--- src/rtl/prog_sequencer.sv ---
// Fetch-control sequencer: Start/Ack program handshake, relative/absolute jumps,
// Zero-flag branches and a bounded call/return stack feeding InstROM.
module prog_sequencer #(
    parameter int PC_W    = 10,
    parameter int OFF_W   = 9,
    parameter int STACK_D = 4,
    parameter int CNT_W   = 16
) (
    input  logic               Clk,
    input  logic               Reset,
    input  logic               Start,
    input  logic               Done,
    input  logic               JmpEq,
    input  logic               JmpNe,
    input  logic               Jmp,
    input  logic               Call,
    input  logic               Ret,
    input  logic               Zero,
    input  logic               OffsetEn,
    input  logic [OFF_W-1:0]   Offset,
    input  logic [PC_W-1:0]    Target,
    output logic [PC_W-1:0]    ProgCtr,
    output logic               Ack,
    output logic               Busy,
    output logic               StackErr,
    output logic [CNT_W-1:0]   CycleCt
);

    localparam int SP_W  = $clog2(STACK_D + 1);
    localparam int IDX_W = (STACK_D > 1) ? $clog2(STACK_D) : 1;

    typedef enum logic [1:0] {
        IDLE = 2'd0,
        RUN  = 2'd1,
        HALT = 2'd2
    } state_t;

    state_t              r_state;
    logic [PC_W-1:0]     r_pc;
    logic [PC_W-1:0]     r_stack [STACK_D];
    logic [SP_W-1:0]     r_sp;
    logic [CNT_W-1:0]    r_cycle;
    logic                r_ack;
    logic                r_busy;
    logic                r_err;

    logic [PC_W-1:0]     w_pcInc;
    logic [PC_W-1:0]     w_offExt;
    logic [PC_W-1:0]     w_target;
    logic                w_taken;
    logic                w_stackEmpty;
    logic                w_stackFull;

    // PC arithmetic is modulo 2**PC_W; the sized cast sign-extends or truncates Offset.
    assign w_pcInc      = r_pc + PC_W'(1);
    assign w_offExt     = PC_W'($signed(Offset));
    assign w_target     = OffsetEn ? (r_pc + w_offExt) : Target;
    assign w_taken      = (JmpEq & Zero) | (JmpNe & ~Zero) | Jmp;
    assign w_stackEmpty = (r_sp == '0);
    assign w_stackFull  = (r_sp == SP_W'(STACK_D));

    // Start restarts from any state; within RUN, Done beats Ret beats Call beats branch.
    always_ff @(posedge Clk) begin
        if (Reset) begin
            r_state <= IDLE;
            r_pc    <= '0;
            r_sp    <= '0;
            r_cycle <= '0;
            r_ack   <= 1'b0;
            r_busy  <= 1'b0;
            r_err   <= 1'b0;
        end else if (Start) begin
            r_state <= RUN;
            r_pc    <= '0;
            r_sp    <= '0;
            r_cycle <= '0;
            r_ack   <= 1'b0;
            r_busy  <= 1'b1;
            r_err   <= 1'b0;
        end else if (r_state == RUN) begin
            if (r_cycle != '1) begin
                r_cycle <= r_cycle + CNT_W'(1);
            end
            if (Done) begin
                r_state <= HALT;
                r_ack   <= 1'b1;
                r_busy  <= 1'b0;
            end else if (Ret) begin
                if (w_stackEmpty) begin
                    r_pc  <= w_pcInc;
                    r_err <= 1'b1;
                end else begin
                    r_pc <= r_stack[IDX_W'(r_sp - SP_W'(1))];
                    r_sp <= r_sp - SP_W'(1);
                end
            end else if (Call) begin
                // A full stack drops the push but the jump is still taken.
                if (w_stackFull) begin
                    r_err <= 1'b1;
                end else begin
                    r_stack[IDX_W'(r_sp)] <= w_pcInc;
                    r_sp                  <= r_sp + SP_W'(1);
                end
                r_pc <= w_target;
            end else if (w_taken) begin
                r_pc <= w_target;
            end else begin
                r_pc <= w_pcInc;
            end
        end
    end

    assign ProgCtr  = r_pc;
    assign Ack      = r_ack;
    assign Busy     = r_busy;
    assign StackErr = r_err;
    assign CycleCt  = r_cycle;

endmodule

--- config.mk ---
export PLATFORM = asap7
export DESIGN_NAME = prog_sequencer
export DESIGN_NICKNAME = d
export VERILOG_FILES = /design/src/rtl/prog_sequencer.sv
export SDC_FILE = /design/constraint.sdc
export NUM_CORES = 1
export LEC_CHECK = 0
export BUFFER_PORTS_ARGS = -buffer_cell BUFx2_ASAP7_75t_R
export CAP_MARGIN = 20
export CORE_MARGIN = 1
export CORE_UTILIZATION = 30
export CORNER = WC
export DETAILED_ROUTE_END_ITERATION = 7
export GPL_TIMING_DRIVEN = 1
export PLACE_DENSITY = 0.47
export SYNTH_ARGS = -nofsm -noshare
export SYNTH_HDL_FRONTEND = slang
export SYNTH_SLANG_ARGS = --single-unit
--- constraint.sdc ---
# times in ps, capacitances in fF
create_clock -name Clk -period 1000 [get_ports Clk]
set_input_delay 300 -clock Clk [delete_from_list [all_inputs] [get_ports Clk]]
set_output_delay 300 -clock Clk [all_outputs]
set_load 1 [all_outputs]
==> metrics.md, run 1 <==
| Metric | Value |
|---|---|
| Critical path endpoint category | `flop` |
| Largest net degree at the start of global routing | `40` |
| Fmax | `1360 MHz` |
| Overall routing resource usage | `5.99%` |
| Most common cell in the netlist | `DFFHQNx1` |
| Worst setup path class | `in2reg` |
| Fin. max-slew vios | `0` |
| PwrDens | `2270 nW/um^2` |
| CP most frequent cell | `OA211x2` |
| TritonRoute pass-1 iters | `4` |
| Finished Cell Area | `71.5 um^2` |
| Synth Register Bits | `72` |
| Number of unique standard cell types used by synthesis | `34` |
| Pre-CTS WS | `165 ps` |
| Net Count, Synth | `about 550` |
| Chip height | `16.5 um` |
| CTS clock-pin slew for the worst setup and hold paths | `35 ps` |
| Sw Ratio | `23.7%` |
| Syn avg cell area | `0.123 um^2` |
| Cells after synthesis | `515` |
| Reg power frac | `between 40% and 50%` |
| Int Power | `between 0.1 and 0.15 mW` |
| Overall power | `0.162 mW` |
| PostCTS Resize Cnt | `0` |
| CTS sink count | `72` |
| H-tree depth | `3` |
| Slowest-stage cell, CP | `AO221x1` |
| Area Overhead vs Synth | `12.6%` |
| Setup Viol. Count Final | `0` |
| Period Utilization, post-route | `73.4%` |
| Final TNS setup | `0 ps` |
| Fin cells | `671` |
| Final core utilization | `34.5%` |
| Final antenna-violating net count | `0` |
| Vias | `approximately 4.5k` |
| Final Skew | `6.58 ps` |
| Worst Path Max Fanout | `4` |
| Critical Path, Cell by Cell | `BUFx2 > AND2x2 > FAx1 > INVx1 > MAJx2 > AO221x1 > AO21x1 > AO31x2 > XNOR2x2 > OA211x2 > OR4x1 > OA211x2` |
| CTS tree | `done` |
| Clock buffer depth | `2` |
| Slew @ Worst Pin | `241 ps` |
| Commonest cells post-synth | `DFFHQNx1, NAND2x1, OA21x2` |
| Vias in the first global route | `4297` |
| Grt ovf | `0` |
| WL M2 | `between 500 and 600 um` |
| Synth async-reset ratio | `0%` |
| Crit-path max cell delay | `63 ps` |
| Final hold violation count | `0` |
| First-pass GRT wire length | `between 2000 and 2500 um` |
| Num CTS Buffers | `9` |
| Static Leak | `~960 nW` |
| DRC violations left | `0` |
| Post-CTS setup buffers | `0` |
| Switching pwr | `between 0.03 and 0.04 mW` |
| Fraction of layout cells with a size suffix above 1 | `between 40% and 50%` |
| Uppermost layer routed | `M5` |
| Starting Density | `30.7%` |
| Root Driver | `BUFx4` |
| Avg Vias per Cell | `between 6 and 7` |
| Layout filler cell count | `1039` |
| Synth Flop Type | `DFFHQNx1` |
| Slew margin rel. | `24.8%` |
| Final worst slack | `266 ps` |
| Hold Path Class | `reg2reg` |
| DIE AREA | `approximately 270 um^2` |
| Syn Std Cell Area | `about 63 um^2` |
| Horiz. Die Dim | `between 15 and 20 um` |
| DP Area | `68.9 um^2` |
| Crit path required time | `1089 ps` |
| Final net count | `~590` |
| Post-synthesis sequential area ratio | `33.1%` |
| Row count | `53` |
| DP Cell Count | `655` |
| Critical Path AT | `824 ps` |
| Combinational fraction of design power | `14.1%` |
| I/O Buffers | `58` |
| WL M4 | `91 um` |
| Type of origin of the critical path | `primary input` |
| Hold buffers post-CTS | `0` |
| Largest area contributor in the synthesized netlist | `DFFHQNx1` |
| Fin crit period | `734 ps` |
| Max IR drop VDD | `0.000685 V` |
| Routed Wire Length | `~1400 um` |
| Synth Warn # | `1` |
| Antenna diodes | `0` |
| Max-cap violations | `0` |
| Synth top area cells | `DFFHQNx1, OA21x2, NAND2x1` |
| Io pins | `59` |
| Worst-Skew Late Latency | `roughly 94 ps` |
| Hold slack final | `84.0 ps` |
| Top cell type's share of synthesized area | `33.1%` |
| RSZ-0062 raised after global routing | `no` |
| Clock share of power | `39.9%` |
| Status | `completed` |
| Drt initial violations | `88` |
| M3 Wirelength | `roughly 660 um` |
| GPL Wtd Cong | `about 0.53` |
| Avg WL per Cell | `2.02 um` |
| Core Region | `207 um^2` |
| Final HPWL DP | `1020 um` |
==> critical path, delay by kind of cell <==
| family | cells | cell delay [ps] |
|---|---|---|
| compound gates | 5 | 241 |
| simple gates | 2 | 90 |
| fa+ha+maj | 2 | 96 |
| buf+inv | 2 | 56 |
| xor+xnor | 1 | 40 |
==> flip-flops by register name, indices dropped and copies added (netlist names) <==
name	count
StackErr	1
CycleCt	16
ProgCtr	10
r_stack	40
Ack	1
r_state	1
r_sp	3
==> power by group through the flow <==
stage | Clock, mW | Sequential (mW) | Combinational [mW]
final | 0.0649 | 0.0746 | 0.0229
after global routing | 0.0681 | 0.0748 | 0.0241
after CTS | 0.0660 | 0.0746 | 0.0230
after detailed placement | 0 | 0.0774 | 0.0230
after global placement | 0 | 0.0773 | 0.0228
after floorplan | 0 | 0.0769 | 0.0192
==> routing by layer <==
metal | GRT usage (%) | vias to the layer above
M5 | 1.56 | 0
M1 | - | 1827
M3 | 11.8 | 177
M4 | 2.32 | 35
M2 | 13.5 | 2490
M7 | 0 | -
M6 | 0 | 0
==> cell usage in the layout, fill, tap and decap left out, types with 4 or more instances in the layout <==
master	n
AND2x2	22
AND3x1	19
AO21x1	27
AO221x1	10
AOI211x1	4
AOI21x1	6
BUFx2	65
BUFx4	9
DFFHQNx1	71
INVx1	56
MAJx2	5
NAND2x1	67
NOR2x1	8
OA211x2	24
OA21x2	58
OAI21x1	18
OR2x2	21
OR3x1	18
OR5x1	4
XNOR2x2	19
XOR2x2	5
==> worst paths after layout <==
kind	start	end	slack, ps	depth (start not counted)
setup / recovery	Offset[0]	ProgCtr[8]	266	12
hold / removal	CycleCt[15]	CycleCt[15]	84	1
setup reg to reg	ProgCtr[0]	ProgCtr[8]	298	12
hold reg to reg	CycleCt[15]	CycleCt[15]	84	1
==> cell type report <==
class,count,area [um^2],area share (%)
repair buffers,65,4.74,6.63
clock buffers,13,2.35,3.28
multi-input cells,353,37.4,52.3
inverters,59,2.64,3.69
well taps,106,3.09,4.32
clock inverters,3,0.262,0.367
flip-flops and latches,72,21.0,29.4
==> kinds of logic (layout without fill, tap and decap cells) <==
family / count (synthesis) / in the layout / synth area share, %
compound gates: 155 / 155 / 27.6
xor+xnor: 24 / 24 / 6.06
fa+ha+maj: 6 / 6 / 1.35
buf+inv: 90 / 140 / 8.06
flops: 72 / 72 / 33.1
simple gates: 168 / 168 / 23.9
No activity file was read; power rests on OpenSTA's default activity.
==> inputs of run 2 (changes only) <==
==> constraint.sdc (replaced) <==
# times in ps, capacitances in fF
create_clock -name Clk -period 690 [get_ports Clk]
set_input_delay 207 -clock Clk [delete_from_list [all_inputs] [get_ports Clk]]
set_output_delay 207 -clock Clk [all_outputs]
set_load 1 [all_outputs]
==> metrics.md, run 2 (synthesis gave the netlist of run 1 again) <==
| Metric | Value |
|---|---|
| Final antenna-violating net count | `0` |
| DRC violations left | `0` |
| Biggest register | `r_stack` |
| Static Leak | `approximately 960 nW` |
| Routed Wire Length | `1370 um` |
| Fin crit period | `between 600 and 700 ps` |
| CP most frequent cell | `OA211x2` |
| Status | `completed` |
| Crit path required time | `779 ps` |
| Period Utilization, post-route | `91.0%` |
| Vias | `4499` |
| Worst Path Max Fanout | `4` |
| Worst setup path class | `in2reg` |
| Area Overhead vs Synth | `12.5%` |
| Vias in the first global route | `4333` |
| Avg Vias per Cell | `6.66` |
| Critical Path AT | `717 ps` |
| Fraction of layout cells with a size suffix above 1 | `43.7%` |
| Post-CTS setup buffers | `0` |
| Max-cap violations | `0` |
| Slew @ Worst Pin | `214 ps` |
| Chip height | `16.5 um` |
| Finished Cell Area | `71.4 um^2` |
| Root Driver | `BUFx4` |
| Hold Path Depth | `1` |
| GPL Wtd Cong | `roughly 0.54` |
| Overall routing resource usage | `under 10%` |
| Worst-Skew Late Latency | `roughly 94 ps` |
| Final hold violation count | `0` |
| TritonRoute pass-1 iters | `4` |
| Avg WL per Cell | `a little over 2 um` |
| Largest net degree at the start of global routing | `34` |
| Max IR drop VDD | `0.000933 V` |
| Critical path endpoint category | `flop` |
| I/O Buffers | `58` |
| Commonest cells after routing, fill and taps aside | `DFFHQNx1, BUFx2, NAND2x1` |
| Final TNS setup | `0 ps` |
| Antenna diodes | `0` |
| Setup Viol. Count Final | `0` |
| Core Region | `207 um^2` |
| Drt initial violations | `111` |
| Type of origin of the critical path | `primary input` |
| PwrDens | `3020 nW/um^2` |
| Row count | `53` |
| Fin. max-slew vios | `0` |
| Cell depth of the worst flop-to-flop path | `11` |
| Critical Path, Cell by Cell | `BUFx2 > AND2x4 > FAx1 > INVx1 > MAJx2 > AO221x1 > AO21x1 > AO31x2 > XNOR2x2 > OA211x2 > OR4x1 > OA211x2` |
| H-tree depth | `3` |
| CTS sink count | `72` |
| Pre-CTS WS | `-38.0 ps` |
| Final worst slack | `61.8 ps` |
| Horiz. Die Dim | `16.5 um` |
| DP Cell Count | `660` |
| Slowest-stage cell, CP | `AO221x1` |
| RSZ-0062 raised after global routing | `no` |
| DP Area | `between 60 and 70 um^2` |
| Fmax | `1590 MHz` |
| Final Skew | `slightly above 7 ps` |
| Final net count | `596` |
| Most common cell after layout, fill and taps aside | `DFFHQNx1` |
| R2r setup slk | `just under 70 ps` |
| Starting Density | `a little under a third` |
| Hold slack final | `86.1 ps` |
| CTS tree | `done` |
| CTS clock-pin slew for the worst setup and hold paths | `40 ps` |
| Slew margin rel. | `33.2%` |
| Io pins | `approximately 60` |
| Num CTS Buffers | `9` |
| Grt ovf | `0` |
| Final HPWL DP | `1030 um` |
| Crit-path max cell delay | `~62 ps` |
| PostCTS Resize Cnt | `0` |
| Max reg flops | `40` |
| Clock buffer depth | `2` |
| Fin cells | `676` |
| Hold buffers post-CTS | `0` |
| DIE AREA | `about 270 um^2` |
| First-pass GRT wire length | `2140 um` |
| Hold Path Class | `reg2reg` |
==> run 2: changes by cell type in the layout (fill, tap and decap cells not counted), sizes merged <==
cell | before | now
INV | 62 | 63
BUF | 78 | 82
==> run 2: metal layers <==
| metal | wire length (um) | vias to the layer above | share of wire (%) | global-route usage, % |
|---|---|---|---|---|
| M7 | 0 | - | 0 | 0 |
| M6 | 0 | 0 | 0 | 0 |
| M5 | 35 | 0 | 2.6 | 1.44 |
| M4 | 83 | 37 | 6.1 | 2.11 |
| M3 | 662 | 167 | 48 | 12.1 |
| M2 | 590 | 2458 | 43 | 13.7 |
| M1 | - | 1837 | - | - |
==> run 2: area by class of cell <==
type,count,area [um^2]
inverters,59,2.64
multi-input cells,353,37.4
repair buffers,70,5.25
flip-flops and latches,72,21.0
well taps,106,3.09
clock buffers,12,1.59
clock inverters,4,0.394
fillers,1020,136
==> run 2: path summary, 6_finish.rpt <==
kind	from	endpoint
setup / recovery	Offset[0]	ProgCtr[8]
hold / removal	CycleCt[15]	CycleCt[15]
hold reg to reg	CycleCt[15]	CycleCt[15]
setup reg to reg	ProgCtr[1]	ProgCtr[8]
==> run 2: worst max-delay path, delay by kind of cell <==
family | cells | cell delay (ps)
xor gates and xnor gates | 1 | 38
AOI/OAI and AO/OA | 5 | 240
and+or+nand+nor | 2 | 84
adders and majority gates | 2 | 93
buffers and inverters | 2 | 54
==> run 2: power breakdown <==
group | internal, mW | switching, mW
clock network | 0.0367 | 0.0382
logic | 0.0183 | 0.0140
registers | 0.104 | 0.00403
==> run 2: through the flow <==
stage,utilization (%),total power [mW]
after floorplan,-,0.139
after global placement,33.5,0.145
after detailed placement,33.5,0.145
after CTS,34.5,0.218
after global routing,34.5,0.223
final,34.5,0.216
==> inputs of run 3 (changes only) <==
--- a/config.mk
+++ b/config.mk
@@ -10,6 +10,7 @@
 export CORE_MARGIN = 1
 export CORE_UTILIZATION = 30
 export CORNER = WC
+export CTS_BUF_LIST = BUFx16f_ASAP7_75t_R
 export DETAILED_ROUTE_END_ITERATION = 7
 export GPL_TIMING_DRIVEN = 1
 export PLACE_DENSITY = 0.47
==> metrics.md, run 3 (synthesis gave the netlist of run 1 again) <==
| Metric | Value |
|---|---|
| DIE AREA | `274 um^2` |
| CTS tree | `done` |
| Reg-to-Reg End | `ProgCtr[8]` |
| Final core utilization | `35.3%` |
| Hold buffers post-CTS | `0` |
| Worst Path Max Fanout | `4` |
| M3 Wirelength | `661 um` |
| Area used by multi-input combinational logic | `37.4 um^2` |
| Largest net degree at the start of global routing | `34` |
| Antenna diodes | `0` |
| GPL Wtd Cong | `0.538` |
| TritonRoute pass-1 iters | `3` |
| Final Skew | `roughly 5.8 ps` |
| First-pass GRT wire length | `2150 um` |
| Grt ovf | `0` |
| DRC violations left | `0` |
| Avg Vias per Cell | `6.63` |
| Final hold violation count | `0` |
| CTS clock-pin slew for the worst setup and hold paths | `17 ps` |
| Row count | `between 50 and 60` |
| Slowest-stage cell, CP | `AO221x1` |
| RR Startpoint | `ProgCtr[1]` |
| Cell depth of the worst flop-to-flop path | `11` |
| Fin crit period | `roughly 660 ps` |
| Status | `completed` |
| Crit path required time | `742 ps` |
| Vias | `about 4.5k` |
| RSZ-0062 raised after global routing | `no` |
| Worst-Skew Late Latency | `66 ps` |
| Post-CTS setup buffers | `0` |
| Final worst slack | `roughly 26 ps` |
| Starting Density | `roughly 30%` |
| Fraction of layout cells with a size suffix above 1 | `43.7%` |
| Setup Viol. Count Final | `0` |
| PostCTS Resize Cnt | `0` |
| Most common cell after layout, fill and taps aside | `DFFHQNx1` |
| Routed Wire Length | `about 1400 um` |
| Hold_sp | `CycleCt[15]` |
| Final TNS setup | `0 ps` |
| Final HPWL DP | `just over 1000 um` |
| Hold Path Depth | `1` |
| Fin. max-slew vios | `0` |
| Commonest cells after routing, fill and taps aside | `DFFHQNx1, BUFx2, NAND2x1` |
| WL M2 | `595 um` |
| Chip height | `16.5 um` |
| Layout filler cell count | `1008` |
| Slew @ Worst Pin | `214 ps` |
| PwrDens | `3690 nW/um^2` |
| Area Overhead vs Synth | `15.2%` |
| Critical Path AT | `716 ps` |
| Horiz. Die Dim | `roughly 17 um` |
| CTS sink count | `between 70 and 80` |
| Critical path endpoint category | `flop` |
| Fmax | `1510 MHz` |
| Slew margin rel. | `33.2%` |
| Endpoint, Worst Hold | `CycleCt[15]` |
| WL M4 | `80 um` |
| Final net count | `596` |
| Pre-CTS WS | `-38.0 ps` |
| Crit-path max cell delay | `slightly above 60 ps` |
| Max-cap violations | `0` |
| H-tree depth | `3` |
| Vias in the first global route | `between 4k and 5k` |
| Overall routing resource usage | `6.07%` |
| Core Region | `207 um^2` |
| R2r setup slk | `approximately 67 ps` |
| I/O Buffers | `58` |
| Biggest register | `r_stack` |
| Final antenna-violating net count | `0` |
| Root Driver | `BUFx16f` |
| Static Leak | `1000 nW` |
| Drt initial violations | `109` |
| Max IR drop VDD | `0.00188 V` |
| Avg WL per Cell | `2.03 um` |
| Period Utilization, post-route | `between 90% and 100%` |
| Seq. cell area | `~21 um^2` |
| Clock buffer depth | `2` |
| Type of origin of the critical path | `primary input` |
| Num CTS Buffers | `9` |
| Hold Path Class | `reg2reg` |
| Worst setup path class | `in2reg` |
| Io pins | `between 50 and 60` |
| CP most frequent cell | `OA211x2` |
| Critical Path, Cell by Cell | `BUFx2 > AND2x4 > FAx1 > INVx1 > MAJx2 > AO221x1 > AO21x1 > AO31x2 > XNOR2x2 > OA211x2 > OR4x1 > OA211x2` |
| Max reg flops | `40` |
==> run 3: cell types whose count changed in the layout (fill, tap and decap cells not counted) <==
cell     change
BUFx16f     +10
BUFx4        -9
BUFx4f       -2
INVx2        +2
BUFx24       -1
==> run 3: worst max path at each step <==
| stage | startpoint | end | slack (ps) | cells past startpoint |
|---|---|---|---|---|
| floorplan | Offset[0] | ProgCtr[8] | -17 | 12 |
| CTS | Offset[0] | ProgCtr[8] | 26 | 12 |
| finish | Offset[0] | ProgCtr[8] | 26 | 12 |
| global route | Offset[0] | ProgCtr[8] | 18 | 12 |
| detailed placement | Offset[0] | ProgCtr[8] | -38 | 12 |
| global placement | Offset[0] | ProgCtr[8] | -32 | 12 |
==> run 3: per-stage QoR <==
stage / cell area [um^2] / cells / hold WS, ps / power [mW]
floorplan: 63.6 / 515 / 79.5 / 0.139
global placement: 69.4 / 660 / 86.5 / 0.145
detailed placement: 69.4 / 660 / 87.4 / 0.145
CTS: 73.1 / 676 / 87.2 / 0.272
global route: 73.1 / 676 / 89.0 / 0.277
finish: 73.1 / 676 / 86.3 / 0.270
==> run 3: metal layers <==
| layer | track usage (%) | up-vias | share of wire (%) |
|---|---|---|---|
| M1 | - | 1837 | - |
| M2 | 13.7 | 2442 | 43 |
| M3 | 12.1 | 169 | 48 |
| M4 | 2.17 | 36 | 5.8 |
| M5 | 1.53 | 0 | 2.6 |
| M6 | 0 | 0 | 0 |
| M7 | 0 | - | 0 |
==> run 3: cell type report <==
cell class,count,area share [%]
Tap cell,106,4.23
Clock inverter,6,0.698
Timing Repair Buffer,70,7.18
Inverter,59,3.61
Clock buffer,10,4.39
Sequential cell,72,28.7
Multi-Input combinational cell,353,51.2
==> run 3: worst max-delay path, delay by kind of cell <==
family | cells | cell delay, ps
AOI/OAI and AO/OA | 5 | 240
xor gates and xnor gates | 1 | 38
adders and majority gates | 2 | 93
buffers and inverters | 2 | 54
and+or+nand+nor | 2 | 83
==> run 3: where the power goes <==
group,switching (mW),internal (mW),total [mW]
clock network,0.0461,0.0809,0.127
logic,0.0140,0.0183,0.0330
registers,0.00403,0.105,0.110
total,0.0642,0.205,0.270
